## config.mk

```make
export PLATFORM = ihp-sg13g2
export DESIGN_NAME = classificador_botao
export DESIGN_NICKNAME = d
export VERILOG_FILES = /design/src/rtl/botao_pkg.sv /design/src/rtl/debounce_nivel.sv /design/src/rtl/classificador_botao.sv
export SDC_FILE = /design/constraint.sdc
export NUM_CORES = 1
export LEC_CHECK = 0
export BUFFER_PORTS_ARGS = -buffer_cell sg13g2_buf_1
export CORE_MARGIN = 25
export CORE_UTILIZATION = 42
export CTS_CLUSTER_DIAMETER = 40
export DETAILED_ROUTE_END_ITERATION = 12
export PLACE_DENSITY_LB_ADDON = 0.08
export SKIP_CTS_REPAIR_TIMING = 1
export SKIP_LAST_GASP = 1
export SYNTH_ARGS = -nofsm -noshare
export SYNTH_HDL_FRONTEND = slang
export SYNTH_SLANG_ARGS = --single-unit
```

## constraint.sdc

```tcl
create_clock -name clk -period 2.6 [get_ports clk]
set_clock_uncertainty 0.1 [all_clocks]
set_input_delay 0 -clock clk [delete_from_list [all_inputs] [get_ports clk]]
set_output_delay 0 -clock clk [all_outputs]
set_load 0.01 [all_outputs]
```

## src/rtl/botao_pkg.sv

```systemverilog
// -----------------------------------------------------------------------------
// botao_pkg
// Shared types and default constants for the pushbutton classifier.
//   estado_t          : classifier FSM state (OCIOSO, PRESSIONADO, LONGO_EMITIDO)
//   DEBOUNCE_PADRAO   : default debounce length, 10 ms at 25 MHz
//   LONGO_PADRAO      : default long-press threshold, 1 s at 25 MHz
//   REPETICAO_PADRAO  : default interval between repeated long pulses, 250 ms
// -----------------------------------------------------------------------------
package botao_pkg;

    typedef enum logic [1:0] {
        OCIOSO        = 2'd0,
        PRESSIONADO   = 2'd1,
        LONGO_EMITIDO = 2'd2
    } estado_t;

    localparam int unsigned DEBOUNCE_PADRAO  = 250000;
    localparam int unsigned LONGO_PADRAO     = 25000000;
    localparam int unsigned REPETICAO_PADRAO = 6250000;

endpackage

```

## src/rtl/debounce_nivel.sv

```systemverilog
// -----------------------------------------------------------------------------
// debounce_nivel
// Two-flop synchroniser, polarity normalisation and level debouncer for one
// raw pushbutton pin.
//   clk        in   system clock
//   rst_n      in   asynchronous active-low reset
//   b_in       in   raw asynchronous button pin
//   b_estavel  out  debounced level, 1 = pressed (registered)
//   estavel_d  out  value b_estavel takes at the next clock edge, so a
//                   downstream registered stage can react in the same cycle
//                   the debounced level changes
// -----------------------------------------------------------------------------
module debounce_nivel
    import botao_pkg::*;
#(
    parameter int unsigned DEBOUNCE_CYCLES = DEBOUNCE_PADRAO,
    parameter bit          ACTIVE_LOW      = 1'b1
) (
    input  logic clk,
    input  logic rst_n,
    input  logic b_in,
    output logic b_estavel,
    output logic estavel_d
);

    localparam int unsigned          CNT_W       = $clog2(DEBOUNCE_CYCLES + 1);
    localparam logic [CNT_W-1:0]     CNT_MAX     = CNT_W'(DEBOUNCE_CYCLES - 1);
    // Released level of the raw pin; the synchroniser starts there so reset
    // never looks like a press.
    localparam logic                 NIVEL_SOLTO = ACTIVE_LOW;

    logic             sinc1_q;
    logic             sinc2_q;
    logic             s;
    logic [CNT_W-1:0] cnt_q;
    logic [CNT_W-1:0] cnt_d;
    logic             estavel_q;

    // Counter runs only while the synchronised level disagrees with the
    // accepted one; any agreement restarts the qualification window.
    always_comb begin
        // NOTE: every signal assigned here gets a default first, so no path
        // leaves it unassigned and no latch is inferred.
        s         = sinc2_q ^ ACTIVE_LOW;
        cnt_d     = '0;
        estavel_d = estavel_q;
        if (s != estavel_q) begin
            if (cnt_q == CNT_MAX) begin
                estavel_d = s;
            end else begin
                cnt_d = cnt_q + 1'b1;
            end
        end
    end

    // NOTE: sequential state uses non-blocking assignments so every flop
    // samples the pre-edge value of its neighbours (the synchroniser chain
    // depends on this).
    always_ff @(posedge clk or negedge rst_n) begin
        if (!rst_n) begin
            sinc1_q   <= NIVEL_SOLTO;
            sinc2_q   <= NIVEL_SOLTO;
            cnt_q     <= '0;
            estavel_q <= 1'b0;
        end else begin
            sinc1_q   <= b_in;
            sinc2_q   <= sinc1_q;
            cnt_q     <= cnt_d;
            estavel_q <= estavel_d;
        end
    end

    assign b_estavel = estavel_q;

endmodule

```

## src/rtl/classificador_botao.sv

```systemverilog
// -----------------------------------------------------------------------------
// classificador_botao
// Conditions one raw pushbutton and classifies each press as short or long.
// Outputs are single-cycle registered pulses, one event per press.
//   clk          in   system clock
//   rst_n        in   asynchronous active-low reset
//   b_in         in   raw asynchronous button pin
//   b_estavel    out  debounced level, 1 = pressed
//   pulso_curto  out  one-cycle pulse: short press completed (on release)
//   pulso_longo  out  one-cycle pulse: long-press threshold reached
// Optional build macro BOTAO_REPEAT_EN: while a long press is held, emit an
// extra pulso_longo every REPEAT_CYCLES cycles after the first one.
// -----------------------------------------------------------------------------
module classificador_botao
    import botao_pkg::*;
#(
    parameter int unsigned DEBOUNCE_CYCLES = DEBOUNCE_PADRAO,
    parameter int unsigned LONG_CYCLES     = LONGO_PADRAO,
    parameter int unsigned REPEAT_CYCLES   = REPETICAO_PADRAO,
    parameter bit          ACTIVE_LOW      = 1'b1
) (
    input  logic clk,
    input  logic rst_n,
    input  logic b_in,
    output logic b_estavel,
    output logic pulso_curto,
    output logic pulso_longo
);

    if (DEBOUNCE_CYCLES < 1) begin : g_chk_debounce
        $error("DEBOUNCE_CYCLES must be >= 1");
    end
    if (LONG_CYCLES < 2) begin : g_chk_longo
        $error("LONG_CYCLES must be >= 2");
    end
    if (REPEAT_CYCLES < 1) begin : g_chk_repeticao
        $error("REPEAT_CYCLES must be >= 1");
    end

    localparam int unsigned       HOLD_W    = $clog2(LONG_CYCLES + 1);
    localparam logic [HOLD_W-1:0] HOLD_MAX  = HOLD_W'(LONG_CYCLES);
    localparam logic [HOLD_W-1:0] HOLD_LIM  = HOLD_W'(LONG_CYCLES - 1);

    logic              estavel_q;
    logic              estavel_d;
    estado_t           estado_q;
    estado_t           estado_d;
    logic [HOLD_W-1:0] hold_q;
    logic [HOLD_W-1:0] hold_d;
    logic              pulso_curto_q;
    logic              pulso_curto_d;
    logic              pulso_longo_q;
    logic              pulso_longo_d;

`ifdef BOTAO_REPEAT_EN
    localparam int unsigned      REP_W   = $clog2(REPEAT_CYCLES + 1);
    localparam logic [REP_W-1:0] REP_MAX = REP_W'(REPEAT_CYCLES - 1);

    logic [REP_W-1:0] rep_q;
    logic [REP_W-1:0] rep_d;
`endif

    debounce_nivel #(
        .DEBOUNCE_CYCLES (DEBOUNCE_CYCLES),
        .ACTIVE_LOW      (ACTIVE_LOW)
    ) u_debounce (
        .clk       (clk),
        .rst_n     (rst_n),
        .b_in      (b_in),
        .b_estavel (estavel_q),
        .estavel_d (estavel_d)
    );

    // The FSM decides on estavel_d (the debounced level of the cycle about to
    // start) so the registered pulse lines up with that cycle: pulso_curto
    // appears in the first cycle b_estavel reads 0. At the edge starting
    // cycle k of a press, hold_q = k - 1.
    always_comb begin
        estado_d      = estado_q;
        hold_d        = hold_q;
        pulso_curto_d = 1'b0;
        pulso_longo_d = 1'b0;
`ifdef BOTAO_REPEAT_EN
        rep_d         = '0;
`endif
        case (estado_q)
            OCIOSO: begin
                hold_d = '0;
                if (estavel_d) begin
                    estado_d = PRESSIONADO;
                end
            end
            PRESSIONADO: begin
                // Threshold wins over release: a press of exactly LONG_CYCLES
                // is long, even though b_estavel is already 0 in that cycle.
                if (hold_q == HOLD_LIM) begin
                    pulso_longo_d = 1'b1;
                    estado_d      = LONGO_EMITIDO;
                end else if (!estavel_d) begin
                    pulso_curto_d = 1'b1;
                    estado_d      = OCIOSO;
                end else if (hold_q != HOLD_MAX) begin
                    hold_d = hold_q + 1'b1;
                end
            end
            LONGO_EMITIDO: begin
`ifdef BOTAO_REPEAT_EN
                // Repeat point k*REPEAT_CYCLES after the first long pulse,
                // emitted only if the button was still down in the cycle before.
                if (rep_q == REP_MAX) begin
                    pulso_longo_d = estavel_q;
                end else begin
                    rep_d = rep_q + 1'b1;
                end
`endif
                if (!estavel_d) begin
                    estado_d = OCIOSO;
`ifdef BOTAO_REPEAT_EN
                    rep_d    = '0;
`endif
                end
            end
            default: begin
                estado_d = OCIOSO;
            end
        endcase
    end

    always_ff @(posedge clk or negedge rst_n) begin
        if (!rst_n) begin
            estado_q      <= OCIOSO;
            hold_q        <= '0;
            pulso_curto_q <= 1'b0;
            pulso_longo_q <= 1'b0;
`ifdef BOTAO_REPEAT_EN
            rep_q         <= '0;
`endif
        end else begin
            estado_q      <= estado_d;
            hold_q        <= hold_d;
            pulso_curto_q <= pulso_curto_d;
            pulso_longo_q <= pulso_longo_d;
`ifdef BOTAO_REPEAT_EN
            rep_q         <= rep_d;
`endif
        end
    end

    assign b_estavel   = estavel_q;
    assign pulso_curto = pulso_curto_q;
    assign pulso_longo = pulso_longo_q;

endmodule

```

# Word level (Yosys, flattened, before mapping)
# Index checks and enable logic that the tools add are counted.
dict set report word_totals {
  inputBits 3
  romBits 0
  ramBits 0
  ff_bits 50
  latchBits 0
  elab_cells 41
  output_inout_bits 3
  n_memories 0
}
dict set report op_classes {
  n_mul 0
  n_eq_ne 10
  mux 17
  n_div 0
  n_addsub 2
  bitwise 1
  n_reduce_logical 3
  order_cmp 0
  shift 0
}
# cell count
set op_table {}
lappend op_table {{$mux W25} 3}
lappend op_table {{$pmux W25 S2} 1}
lappend op_table {{$mux W18} 2}
lappend op_table {{$add A25 B1 Y25 const B} 1}
lappend op_table {{$eq A25 B25 Y1 const B} 1}
lappend op_table {{$ne A25 B25 Y1 const B} 1}
lappend op_table {{$add A18 B1 Y18 const B} 1}
lappend op_table {{$eq A18 B18 Y1 const B} 1}
lappend op_table {{$ne A2 B2 Y1 const B} 4}
lappend op_table {{$mux W1} 7}
lappend op_table {{$mux W2} 3}
lappend op_table {{$pmux W2 S3} 1}
lappend op_table {{$reduce_and A4 Y1} 1}
lappend op_table {{$eq A2 B1 Y1 const B} 1}
lappend op_table {{$eq A2 B2 Y1 const B} 1}
lappend op_table {{$logic_not A2 Y1} 1}
lappend op_table {{$reduce_bool A2 Y1} 1}
lappend op_table {{$ne A1 B1 Y1} 1}
lappend op_table {{$not A1 Y1} 1}

# Logic depth before layout (Yosys ltp)
# Gate-level depths: netlist (run 1).
dict set report logic_depth {
  word_depth 6
  mapped_depth 8
  mapped_depth_nobuf 7
}

# Modules after synthesis
# A second synthesis (run 1) with hierarchy kept.
dict set report hier_totals {
  cells_unflattened 271
  area_unflattened_um2 4630.2
}
# module instances seq_area_each_um2 area_per_inst_um2 cells_each
set modules_own_cells {}
lappend modules_own_cells {classificador_botao 1 1420.7 2808.6 171}
lappend modules_own_cells {debounce_nivel 1 1028.8 1821.7 100}

# Worst setup path after synthesis (run 1)
# No wires, ideal clock.
dict set report synth_timing {
  path_kind {flip-flop to flip-flop}
  from {register u_debounce.cnt_q[0]}
  to {register u_debounce.cnt_q[17]}
  t_arrival_ns 1.266
  stages_incl_launch_ff 9
  setup_time_ns 0.124
  n_path_buf 1
  period_less_slack_ns 1.490
  required_time_ns 2.376
  setup_slack_ns 1.110
  cell_sequence {dfrbpq_1 > and4_1 > buf_2 > and4_1 > and4_1 > nand3_1 > or2_1 > xor2_1 > nor2_1}
}
dict set report synth_via {
  elab_chain_cells 3
  elab_cells_between_ends 4
  cone_classes {add/sub (1); eq/ne (1); mux (2)}
}
# element line
set synth_lines {}
lappend synth_lines {{from (decl)} debounce_nivel.sv:35} ;# logic [CNT_W-1:0] cnt_q;
lappend synth_lines {{from (signal assigned)} debounce_nivel.sv:68} ;# cnt_q <= cnt_d;
lappend synth_lines {{$add A18 B1 Y18 or $eq A18 B18 Y1 (tied branches)} {debounce_nivel.sv:51, debounce_nivel.sv:48}}
lappend synth_lines {{$mux W18 *} debounce_nivel.sv:48} ;# if (cnt_q == CNT_MAX) begin
lappend synth_lines {{$mux W18 *} debounce_nivel.sv:47} ;# if (s != estavel_q) begin
lappend synth_lines {{named net u_debounce.cnt_d[17]} debounce_nivel.sv:36} ;# logic [CNT_W-1:0] cnt_d;
# Mark *: on every way through the listed nets, which the timed path passes. The rest lies on a longest branch.
# A chain may end at the register's enable or synchronous reset.

# Worst setup path after layout (run 1)
dict set report layout_timing {
  from {register u_debounce.cnt_q[0]}
  to {register hold_q[22]}
}
dict set report layout_via {
  elab_chain_cells 5
}
# element line
set layout_lines {}
lappend layout_lines {{$eq A18 B18 Y1} debounce_nivel.sv:48}
lappend layout_lines {{$mux W1} debounce_nivel.sv:48}
lappend layout_lines {{$mux W1} debounce_nivel.sv:47}
lappend layout_lines {{$ne A2 B2 Y1 (no line)} --}
lappend layout_lines {{$reduce_and A4 Y1 (no line)} --}
lappend layout_lines {{to (signal assigned)} classificador_botao.sv:140} ;# hold_q <= hold_d;
lappend layout_lines {{to (decl)} classificador_botao.sv:48} ;# logic [HOLD_W-1:0] hold_q;
# No other way between the ends.

==> summary.txt, run 1 <==
Outcome
  • Status: finished, final reports clean

Layout
  • Nets: between 200 and 300
  • Fin cells: a little under 300
  • Fill cells: around 640
  • Register area: between 0.002 and 0.0025 sq mm
  • ANT cells: 0
  • Final instance area: 0.00488 sq mm
  • Area of the multi-input gates: a little over 0.002 sq mm
  • Fraction of layout cells with a size suffix above 1: 5.14%
  • Area grow syn2layout: 5.91%

Min path
  • Hold Path Origin: u_debounce.sinc1_q$_DFF_PN1_
  • Hold Crit Class: reg -> reg

Place
  • Post-DP HPWL: about 4800 um
  • PortBufs: 5
  • Post-DP Area: approximately 0.0047 sq mm
  • DP Cell Count: around 280
  • GP Congestion: ~0.46

Timing
  • Final count of negative-setup-slack endpoints: 0
  • Worst-case hold slack: slightly below 0.1 ns
  • Max-fanout violation count: 0
  • Fmax: 582 MHz
  • Relative slew slack: between 80% and 90%
  • Fin Setup TNS: 0 ns
  • Clock period minus worst slack: between 1.5 and 2 ns
  • RSZ-0062 raised after global routing: no
  • Final hold vios: 0
  • Final Max Slew Viols: 0
  • Final Cycle Share: 66.1%
  • Worst-margin pin slew: about 0.28 ns

Synth
  • Syn Nets: 265
  • Sequential area share after synthesis: ~53%
  • Synthesized area per cell: 17.6 sq um
  • Synth warnings: 1
  • Yosys reg bits: 50
  • Synth Instances: 262
  • Synth cell types: 32
  • Synthesized area: between 0.004 and 0.005 sq mm

Setup path
  • Buffers & Inverters on Critical Path: 1
  • Reg2Reg Setup Slack: 0.88 ns
  • Delay-heaviest family, CP: simple AND/OR/NAND/NOR gates
  • Worst flop-to-flop path startpoint: u_debounce.cnt_q[0]$_DFF_PN0_
  • WP data arrival: approximately 1.7 ns
  • Crit-path slowest cell: a221oi_1
  • Cell chain of the critical path: and4_1 -> nand4_1 -> a221oi_1 -> nand2b_2 -> buf_1 -> or3_1 -> a21oi_1
  • Worst setup EP type: register
  • Critical path's largest stage delay: approximately 0.31 ns
  • CP startpoint: u_debounce.cnt_q[0]$_DFF_PN0_
  • Worst Path Required: 2.62 ns
  • WS Path Type: reg -> reg
  • CP Launch Type: register
  • Largest fanout on the critical path: 8

Global route
  • Initial antenna violation count: 0
  • Gr ovfl total: 0
  • Largest net degree at the start of global routing: 9
  • First-pass GRT wire length: ~11000 um
  • Vias in the first global route: 1957
  • GRT Total Usage: 4.04%

Power and ir drop
  • Sw power: ~190 uW
  • Internal Power: about 1200 uW
  • Sequential fraction of design power: roughly three quarters
  • Cell Pwr Density: between 200 and 300 mW/mm^2
  • Switch share: between 10% and 20%
  • Clk pwr share: a little under a quarter
  • Gate power share: under 10%
  • Pleak: approximately 0.37 uW
  • VDD IR max: approximately 0.0014 V

Drt
  • Via Count: 1856
  • WL final: about 6500 um
  • Remaining DRCs: 0
  • 1st-iter DRT viols: between 100 and 150
  • Drt pass-1 iters: 4
  • Routed Antenna Nets: 0
  • Routed wire per std cell: 22.4 um
  • Vias/cell: approximately 6.4

Die
  • Die Span Y: roughly 150 um
  • Die Area: roughly 0.024 sq mm
  • Row count: 27
  • Core area: around 0.011 sq mm
  • Starting density of the core: between 40% and 50%
  • N_taps: 0
  • Die width: approximately 150 um
  • I/O Pins: 6

Run
  • Max_cap viols: 0

Clocking
  • Clk sinks: 50
  • Inserted Clock Buffers: 9
  • Total number of H-tree levels: 3
  • Worst-path clk slew: approximately 0.050 ns
  • Worst-skew pair later-pin latency: 0.24 ns
  • Root buf cell: buf_4
  • Clock buffer depth: 2
  • TritonCTS clock tree: built
==> worst reg2reg max path: stages, from the launching register on <==
cell and delay [ns]:
dfrbpq_1 0.23, and4_1 0.27, nand4_1 0.18, a221oi_1 0.31
nand2b_2 0.17, buf_1 0.16, or3_1 0.13, a21oi_1 0.05
==> power by group through the flow <==
stage          logic, uW  registers (uW)  clock network (uW)
4_1_cts             19.6            1040                 321
3_5_place_dp        19.5            1060                   0
2_1_floorplan       5.26            1060                   0
5_1_grt             23.8            1040                 349
6_report            20.4            1040                 310
3_3_place_gp        20.0            1060                   0
==> final timing paths <==
check | depth (start not counted) | to
worst max register to register | 7 | hold_q[22]$_DFFE_PN0P_
max in group asynchronous | 5 | hold_q[3]$_DFFE_PN0P_
worst max-delay path | 7 | hold_q[22]$_DFFE_PN0P_
min in group asynchronous | 2 | u_debounce.cnt_q[1]$_DFF_PN0_
worst min register to register | 0 | u_debounce.sinc2_q$_DFF_PN1_
worst min-delay path | 0 | u_debounce.sinc2_q$_DFF_PN1_
==> cell usage in the layout, fill, tap and decap left out, types with 3 or more instances in the layout <==
cell type,Yosys,final
dfrbpq_1,50,50
nor2_1,30,30
buf_1,5,20
nand2_1,17,17
a21oi_1,17,17
xor2_1,15,15
o21ai_1,15,15
inv_1,8,14
nand3_1,14,14
xnor2_1,10,10
nand4_1,10,10
or3_1,9,9
buf_4,0,9
nor3_1,7,7
and4_1,7,7
and2_1,7,7
nor2b_1,6,6
or2_1,5,5
nand2b_1,4,4
and3_1,4,4
nand3b_1,4,4
mux2_1,3,3
==> metal layers <==
metal	up-vias	global-route usage, %	routed length, um
Metal3	10	6.68	2970
Metal5	-	0	0
Metal2	842	9.84	3550
Metal1	1004	-	-
Metal4	0	0	30
==> Yosys cell counts (all sizes together) <==
cell type,instances,share of area [%]
a21o,1,0.28
a21oi,17,3.3
a221oi,1,0.32
a22oi,1,0.24
and2,7,1.4
and3,4,1.1
and4,7,2.2
buf,8,1.7
dfrbpq,50,53
inv,8,0.95
mux2,3,1.2
nand2,17,2.7
nand2b,5,1.1
nand3,14,2.8
nand3b,4,1.1
nand4,10,2.4
nor2,31,5.0
nor2b,7,1.5
nor3,7,1.4
nor4,4,1.4
o21ai,15,3.0
or2,5,0.98
or3,9,2.5
or4,2,0.63
xnor2,10,3.2
xor2,15,4.7
==> state kept, by name, indices dropped and copies added (netlist names) <==
register              count
pulso_curto               1
hold_q                   25
u_debounce.sinc2_q        1
u_debounce.sinc1_q        1
estado_q                  2
u_debounce.b_estavel      1
u_debounce.cnt_q         18
pulso_longo               1
==> per-stage QoR <==
stage / power [uW] / utilization (%) / worst slack, ns
2_1_floorplan: 1060 / - / 1.11
3_3_place_gp: 1080 / 44.1 / 0.912
3_5_place_dp: 1080 / 44.1 / 0.878
4_1_cts: 1380 / 45.6 / 0.859
5_1_grt: 1410 / 45.9 / 0.635
6_report: 1370 / 45.9 / 0.883
==> area by class of cell <==
type,count,share of cell area (%)
Sequential cell,50,50.2
Multi-Input combinational cell,196,41.7
Timing Repair Buffer,23,3.83
Clock buffer,9,2.68
Inverter,8,0.893
Clock inverter,6,0.669
==> logic make-up (layout without fill, tap and decap cells) <==
logic type | after synthesis | in the layout | synth area share, %
AO/OA/AOI/OAI | 35 | 35 | 7.13
buffers and inverters | 16 | 46 | 2.64
AND/OR/NAND/NOR | 133 | 133 | 28.0
flip-flops | 50 | 50 | 53.2
XOR/XNOR | 25 | 25 | 7.88
multiplexers | 3 | 3 | 1.18
Note: power is estimated with default switching activity, not from simulation.
==> inputs of run 2 (changes only) <==
==> constraint.sdc (replaced) <==
create_clock -name clk -period 1.45 [get_ports clk]
set_clock_uncertainty 0.1 [all_clocks]
set_input_delay 0 -clock clk [delete_from_list [all_inputs] [get_ports clk]]
set_output_delay 0 -clock clk [all_outputs]
set_load 0.01 [all_outputs]
==> run 2 against run 1 <==
Net effect: the flow now finishes with violations (negative setup slack); count of clock-buffer cells in the layout did not move; cell count rose by 23%; first-iteration DRC count fell by 29%; clock power rose by 79%; die area did not move; critical path depth rose by 2; worst hold slack got worse by 0.078 ns; via count rose by 13%; critical endpoint is now hold_q[9]$_DFFE_PN0P_.
==> summary.txt, run 2 (synthesized netlist as in run 1, its figures left out) <==
Die
  • Die Area: 0.0239 sq mm (unchanged)
  • Starting density of the core: 43.3% (unchanged)
  • Row count: 27 (unchanged)
  • I/O Pins: 6 (unchanged)
  • Die width: 155 um (unchanged)
  • Die Span Y: 155 um (unchanged)
  • Core area: 0.0106 sq mm (unchanged)
  • N_taps: 0 (unchanged)

Clocking
  • TritonCTS clock tree: built (unchanged)
  • Clk sinks: 50 (unchanged)
  • Inserted Clock Buffers: 9 (unchanged)
  • Worst-skew pair later-pin latency: 0.23 ns (was 0.24 ns)
  • Worst-path clk slew: 0.05 ns (about the same)
  • Root buf cell: buf_4 (unchanged)
  • Total number of H-tree levels: 3 (unchanged)
  • Clock buffer depth: 2 (unchanged)

Setup path
  • Delay-heaviest family, CP: simple AND/OR/NAND/NOR gates (unchanged)
  • Critical path's largest stage delay: 0.19 ns (was 0.31 ns)
  • WP data arrival: 1.48 ns (was 1.73 ns)
  • Worst setup EP type: register (unchanged)
  • WS Path Type: reg -> reg (unchanged)
  • Cell chain of the critical path: nand2b_1 -> nor4_2 -> buf_2 -> and2_1 -> a221oi_1 -> nand2b_2 -> buf_2 -> or3_1 -> a21oi_1 (was and4_1 -> nand4_1 -> a221oi_1 -> nand2b_2 -> buf_1 -> or3_1 -> a21oi_1)
  • Buffers & Inverters on Critical Path: 2 (was 1)
  • Worst Path Required: 1.45 ns (was 2.62 ns)
  • Largest fanout on the critical path: 4 (was 8)
  • CP Launch Type: register (unchanged)
  • Crit-path slowest cell: nand2b_2 (was a221oi_1)
  • CP most frequent cell: buf_2

Timing
  • Fmax: 674 MHz (was 582 MHz)
  • Relative slew slack: 89.3% (was 89.0%)
  • Worst-margin pin slew: 0.269 ns (was 0.276 ns)
  • Clock period minus worst slack: 1.48 ns (was 1.72 ns)
  • RSZ-0062 raised after global routing: yes (was no)
  • Max-fanout violation count: 0 (unchanged)
  • Final Max Slew Viols: 0 (unchanged)
  • Fin Setup TNS: -0.0568 ns (was 0 ns)
  • Final hold vios: 0 (unchanged)
  • Final worst setup slack: -0.0335 ns (was 0.883 ns)
  • Final Cycle Share: 102% (was 66.1%)
  • Final count of negative-setup-slack endpoints: 5 (was 0)

Min path
  • Hold Crit Class: in -> async (was reg -> reg)

Run
  • Max_cap viols: 0 (unchanged)

Power and ir drop
  • VDD IR max: 0.00407 V (was 0.00142 V)
  • Cell Pwr Density: 448 mW/mm^2 (was 281 mW/mm^2)
  • Clk pwr share: 22.5% (was 22.6%)
  • Switch share: 14.0% (about the same)
  • Pleak: 0.339 uW (was 0.373 uW)
  • Internal Power: 2120 uW (was 1180 uW)
  • Sequential fraction of design power: 75.7% (was 75.9%)
  • Sw power: 346 uW (was 192 uW)
  • Total power: 2470 uW (was 1370 uW)
  • Gate power share: 1.8% (was 1.5%)

Global route
  • First-pass GRT wire length: 12400 um (was 11200 um)
  • Largest net degree at the start of global routing: 9 (unchanged)
  • Initial antenna violation count: 0 (unchanged)
  • Vias in the first global route: 2153 (was 1957)
  • Gr ovfl total: 0 (unchanged)
  • GRT Total Usage: 4.44% (was 4.04%)

Layout
  • Nets: 359 (was 291)
  • Fill cells: 619 (was 641)
  • Layout Utilization: 51.9% (was 45.9%)
  • Commonest cells after routing, fill and taps aside: buf_1, dfrbpq_1, nor2_1 (was dfrbpq_1, nor2_1, buf_1)
  • ANT cells: 0 (unchanged)
  • Largest registers in the final layout: hold_q (25), u_debounce.cnt_q (18), estado_q (2) (unchanged)
  • Max reg flops: 25 (unchanged)
  • Fraction of layout cells with a size suffix above 1: 13.6% (was 5.14%)
  • Area grow syn2layout: 19.7% (was 5.91%)
  • Commonest non-fill, non-tap cell in the layout: buf_1 (was dfrbpq_1)
  • Reg with most FFs: hold_q (unchanged)

Drt
  • DR WL Metal3: 3180 um (was 2970 um)
  • Routed wire per std cell: 20.5 um (was 22.4 um)
  • Routed Antenna Nets: 0 (unchanged)
  • Drt pass-1 iters: 4 (unchanged)
  • Via Count: 2094 (was 1856)
  • Remaining DRCs: 0 (unchanged)
  • WL final: 7390 um (was 6550 um)
  • 1st-iter DRT viols: 78 (was 110)
  • Highest routed metal layer: Metal4 (unchanged)
  • Vias/cell: 5.82 (was 6.36)
  • Metal4 WL: 68 um (was 30 um)
  • Wire length on Metal2: 4140 um (was 3550 um)

Place
  • GP Congestion: 0.456 (was 0.463)
  • Post-DP HPWL: 5500 um (was 4750 um)
  • PortBufs: 5 (unchanged)
  • Worst slack, placed: -0.0356 ns (was 0.878 ns)

Outcome
  • Status: complete, but fails checks (was finished, final reports clean)
  • Failing checks: negative setup slack
-- run 2: power groups by stage --
stage / clock [uW] / sequential, uW / combinational [uW]
3_3_place_gp: 0 / 1900 / 44.5
6_report: 555 / 1870 / 45.4
3_5_place_dp: 0 / 1900 / 44.9
4_1_cts: 578 / 1870 / 45.1
2_1_floorplan: 0 / 1900 / 9.43
5_1_grt: 634 / 1860 / 51.6
-- run 2: final timing paths --
kind	start	end	slack, ns	depth (start not counted)
max in group asynchronous	rst_n	u_debounce.cnt_q[10]$_DFF_PN0_	0.91	2
worst min-delay path	rst_n	u_debounce.cnt_q[0]$_DFF_PN0_	0.02	1
worst max register to register	u_debounce.cnt_q[6]$_DFF_PN0_	hold_q[9]$_DFFE_PN0P_	-0.03	9
worst min register to register	u_debounce.sinc1_q$_DFF_PN1_	u_debounce.sinc2_q$_DFF_PN1_	0.11	0
worst max-delay path	u_debounce.cnt_q[6]$_DFF_PN0_	hold_q[9]$_DFFE_PN0P_	-0.03	9
min in group clk	u_debounce.sinc1_q$_DFF_PN1_	u_debounce.sinc2_q$_DFF_PN1_	0.11	0
-- run 2: cell type report --
class | instances | area [sq um] | share of cell area [%]
multi-input cells | 196 | 2090 | 38.0
clock inverters | 6 | 32.7 | 0.592
inverters | 8 | 43.5 | 0.790
flip-flops and latches | 50 | 2460 | 44.7
repair buffers | 91 | 748 | 13.6
clock buffers | 9 | 131 | 2.37
-- run 2: stage by stage --
stage | hold WS, ns | area (sq um) | std cells
6_report | 0.0215 | 5510 | 360
3_3_place_gp | 0.00706 | 5220 | 339
4_1_cts | -0.245 | 5390 | 354
2_1_floorplan | -0.0492 | 4620 | 262
3_5_place_dp | 0.00991 | 5220 | 339
5_1_grt | 0.0564 | 5510 | 360
-- run 2: metal layers --
| metal | GRT usage, % | vias up |
|---|---|---|
| Metal1 | - | 1149 |
| Metal2 | 11.3 | 925 |
| Metal3 | 6.93 | 20 |
| Metal4 | 0 | 0 |
| Metal5 | 0 | - |
==> inputs of run 3 (changes only) <==
--- a/config.mk
+++ b/config.mk
@@ -15,4 +15,5 @@
 export SKIP_LAST_GASP = 1
 export SYNTH_ARGS = -nofsm -noshare
 export SYNTH_HDL_FRONTEND = slang
+export SYNTH_HIERARCHICAL = 1
 export SYNTH_SLANG_ARGS = --single-unit
==> run 3 against run 2 <==
Net effect: the run still ends with negative setup slack unresolved; worst setup slack lost 0.22 ns; cell count down 0.83%; total power increased by 0.11%; clock power grew 0.7%; register-to-register slack lost 0.22 ns; worst hold slack better by 0.020 ns; count of clock-buffer cells in the layout is the same; maximum frequency shrank 13%; first-iteration DRC count increased by 37%; final area fell by 2.3%; largest power group unchanged.
==> summary.txt, run 3 <==
Power and ir drop
  • Pleak: 0.347 uW (was 0.339 uW)
  • Total power: 2470 uW (about the same)
  • Cell Pwr Density: 459 mW/mm^2 (was 448 mW/mm^2)
  • VDD IR max: 0.00699 V (was 0.00407 V)

Drt
  • Routed wire per std cell: 20.9 um (was 20.5 um)
  • Remaining DRCs: 0 (unchanged)
  • WL final: 7480 um (was 7390 um)
  • Drt pass-1 iters: 4 (unchanged)
  • Vias/cell: 5.74 (was 5.82)
  • 1st-iter DRT viols: 107 (was 78)
  • Routed Antenna Nets: 0 (unchanged)
  • Via Count: 2050 (was 2094)

Timing
  • Final Cycle Share: 118% (was 102%)
  • Fmax: 587 MHz (was 674 MHz)
  • Final hold vios: 0 (unchanged)
  • Relative slew slack: 85.5% (was 89.3%)
  • Final Max Slew Viols: 0 (unchanged)
  • Clock period minus worst slack: 1.70 ns (was 1.48 ns)
  • RSZ-0062 raised after global routing: yes (unchanged)
  • Final count of negative-setup-slack endpoints: 25 (was 5)
  • Worst-margin pin slew: 0.364 ns (was 0.269 ns)
  • Final worst setup slack: -0.254 ns (was -0.0335 ns)
  • Fin Setup TNS: -4.07 ns (was -0.0568 ns)
  • Max-fanout violation count: 0 (unchanged)

Clocking
  • Clk sinks: 50 (unchanged)
  • Worst-skew pair later-pin latency: 0.24 ns (was 0.23 ns)
  • Inserted Clock Buffers: 9 (unchanged)
  • Total number of H-tree levels: 3 (unchanged)
  • Root buf cell: buf_4 (unchanged)
  • Worst-path clk slew: 0.05 ns (about the same)
  • Clock buffer depth: 2 (unchanged)
  • TritonCTS clock tree: built (unchanged)

Die
  • I/O Pins: 6 (unchanged)
  • Die width: 155 um (about the same)
  • N_taps: 0 (unchanged)
  • Starting density of the core: 43.6% (was 43.3%)
  • Die Area: 0.0240 sq mm (was 0.0239 sq mm)
  • Core area: 0.0106 sq mm (unchanged)
  • Die Span Y: 155 um (about the same)
  • Row count: 27 (unchanged)

Min path
  • Hold Crit Class: in -> async (unchanged)

Layout
  • Nets: 356 (was 359)
  • Largest registers in the final layout: hold_q (25), u_debounce/cnt_q (18), estado_q (2) (was hold_q (25), u_debounce.cnt_q (18), estado_q (2))
  • ANT cells: 0 (unchanged)
  • Reg with most FFs: hold_q (unchanged)
  • Fill cells: 618 (was 619)
  • Fraction of layout cells with a size suffix above 1: 9.24% (was 13.6%)
  • Commonest non-fill, non-tap cell in the layout: buf_1 (unchanged)
  • Max reg flops: 25 (unchanged)
  • Final instance area: 0.00539 sq mm (was 0.00551 sq mm)
  • Area grow syn2layout: 16.3% (was 19.7%)
  • Layout Utilization: 50.7% (was 51.9%)
  • Commonest cells after routing, fill and taps aside: buf_1, nor2_1, dfrbpq_1 (was buf_1, dfrbpq_1, nor2_1)

Place
  • Post-DP Area: 0.00517 sq mm (was 0.00522 sq mm)
  • GP Congestion: 0.456 (unchanged)
  • PortBufs: 5 (unchanged)
  • Worst slack, placed: -0.290 ns (was -0.0356 ns)
  • Post-DP HPWL: 5710 um (was 5500 um)

Synth
  • Sequential area share after synthesis: 52.9% (was 53.2%)
  • Syn Nets: 274 (was 265)
  • Synth warnings: 4 (was 1)
  • Synthesized area per cell: 17.1 sq um (was 17.6 sq um)
  • Commonest cells post-synth: dfrbpq_1, nor2_1, nand2_1, nand3_1, xnor2_1 (was dfrbpq_1, nor2_1, a21oi_1, nand2_1)
  • Yosys reg bits: 50 (unchanged)
  • Most numerous cell in the Yosys netlist: dfrbpq_1 (unchanged)
  • Synth area leaders: dfrbpq_1, nor2_1, xnor2_1 (was dfrbpq_1, nor2_1, xor2_1)
  • Synth cell types: 30 (was 32)
  • Top_reg_cell synth: dfrbpq_1 (unchanged)
  • Synthesized area: 0.00463 sq mm (was 0.00461 sq mm)
  • Synth area leader: dfrbpq_1 (unchanged)
  • Synth Instances: 271 (was 262)
  • Top cell type's share of synthesized area: 52.9% (was 53.2%)

Setup path
  • CP most frequent cell: nor4_2 (was buf_2)
  • Critical path's largest stage delay: 0.20 ns (was 0.19 ns)
  • Crit-path slowest cell: or4_1 (was nand2b_2)
  • Delay-heaviest family, CP: simple AND/OR/NAND/NOR gates (unchanged)
  • WS Path Type: reg -> reg (unchanged)
  • Worst Path Required: 1.46 ns (was 1.45 ns)
  • Buffers & Inverters on Critical Path: 1 (was 2)
  • Worst setup EP type: register (unchanged)
  • CP Launch Type: register (unchanged)
  • Largest fanout on the critical path: 6 (was 4)
  • WP data arrival: 1.72 ns (was 1.48 ns)
  • Cell chain of the critical path: nor4_2 -> and4_1 -> nand2_2 -> mux2_2 -> nor2b_2 -> or4_1 -> nor4_2 -> buf_2 -> nand4_1 -> xor2_1 -> nor2_1 (was nand2b_1 -> nor4_2 -> buf_2 -> and2_1 -> a221oi_1 -> nand2b_2 -> buf_2 -> or3_1 -> a21oi_1)

Global route
  • Vias in the first global route: 2079 (was 2153)
  • Gr ovfl total: 0 (unchanged)
  • Initial antenna violation count: 0 (unchanged)
  • Largest net degree at the start of global routing: 9 (unchanged)
  • First-pass GRT wire length: 12400 um (about the same)
  • GRT Total Usage: 4.57% (was 4.44%)

Outcome
  • Status: complete, but fails checks (unchanged)
  • Failing checks: negative setup slack (unchanged)

Run
  • Max_cap viols: 0 (unchanged)
## run 3: cell types whose count changed in the layout (fill, tap and decap cells not counted), moves of 5 or more
| cell | previous run | this run |
|---|---|---|
| xnor2_1 | 10 | 17 |
| and4_1 | 6 | 1 |
| or3_1 | 9 | 3 |
| buf_2 | 12 | 4 |
| o21ai_1 | 15 | 4 |
| a21oi_1 | 14 | 8 |
| nor2_1 | 29 | 47 |
## run 3: logic make-up after synthesis
| family | count (synthesis) | synth area share (%) |
|---|---|---|
| AND/OR/NAND/NOR | 146 | 28.6 |
| flip-flops | 50 | 52.9 |
| multiplexers | 3 | 1.18 |
| XOR/XNOR | 32 | 10.0 |
| buffers and inverters | 20 | 2.82 |
| AO/OA/AOI/OAI | 20 | 4.46 |
## run 3: metal layers
metal   share of wire, %  GRT usage [%]  vias to the layer above  routed length, um
Metal1                 -              -                     1129                  -
Metal5                 0              0                        -                  0
Metal3                42           6.73                       38               3160
Metal2                56           12.2                      883               4190
Metal4               1.6              0                        0                121
## run 3: final timing paths
path / start / to / cells past startpoint / slack, ns
worst min-delay path: rst_n / u_debounce/b_estavel$_DFF_PN0_ / 2 / 0.04
worst min register to register: u_debounce/sinc1_q$_DFF_PN1_ / u_debounce/sinc2_q$_DFF_PN1_ / 0 / 0.10
worst max-delay path: u_debounce/cnt_q[4]$_DFF_PN0_ / hold_q[24]$_DFFE_PN0P_ / 11 / -0.25
max in group asynchronous: rst_n / u_debounce/sinc1_q$_DFF_PN1_ / 3 / 0.86
min in group clk: u_debounce/sinc1_q$_DFF_PN1_ / u_debounce/sinc2_q$_DFF_PN1_ / 0 / 0.10
worst max register to register: u_debounce/cnt_q[4]$_DFF_PN0_ / hold_q[24]$_DFFE_PN0P_ / 11 / -0.25
## run 3: area by class of cell
cell class	instances	area [sq um]	share of cell area, %
repair buffers	79	606	11.2
multi-input cells	201	2100	38.9
clock inverters	6	32.7	0.606
inverters	12	65.3	1.21
clock buffers	9	131	2.43
flip-flops and latches	50	2460	45.6
## run 3: per-stage QoR
step	std cells	hold WS (ns)
floorplan	271	-0.0492
global placement	338	0.0109
detailed placement	338	0.0124
CTS	353	-0.244
global route	357	0.0722
finish	357	0.0411
## run 3: where the power goes
part           switching [uW]  total, uW  internal, uW
combinational            30.9       44.8          13.8
clock                     317        559           242
sequential               2.52       1870          1870
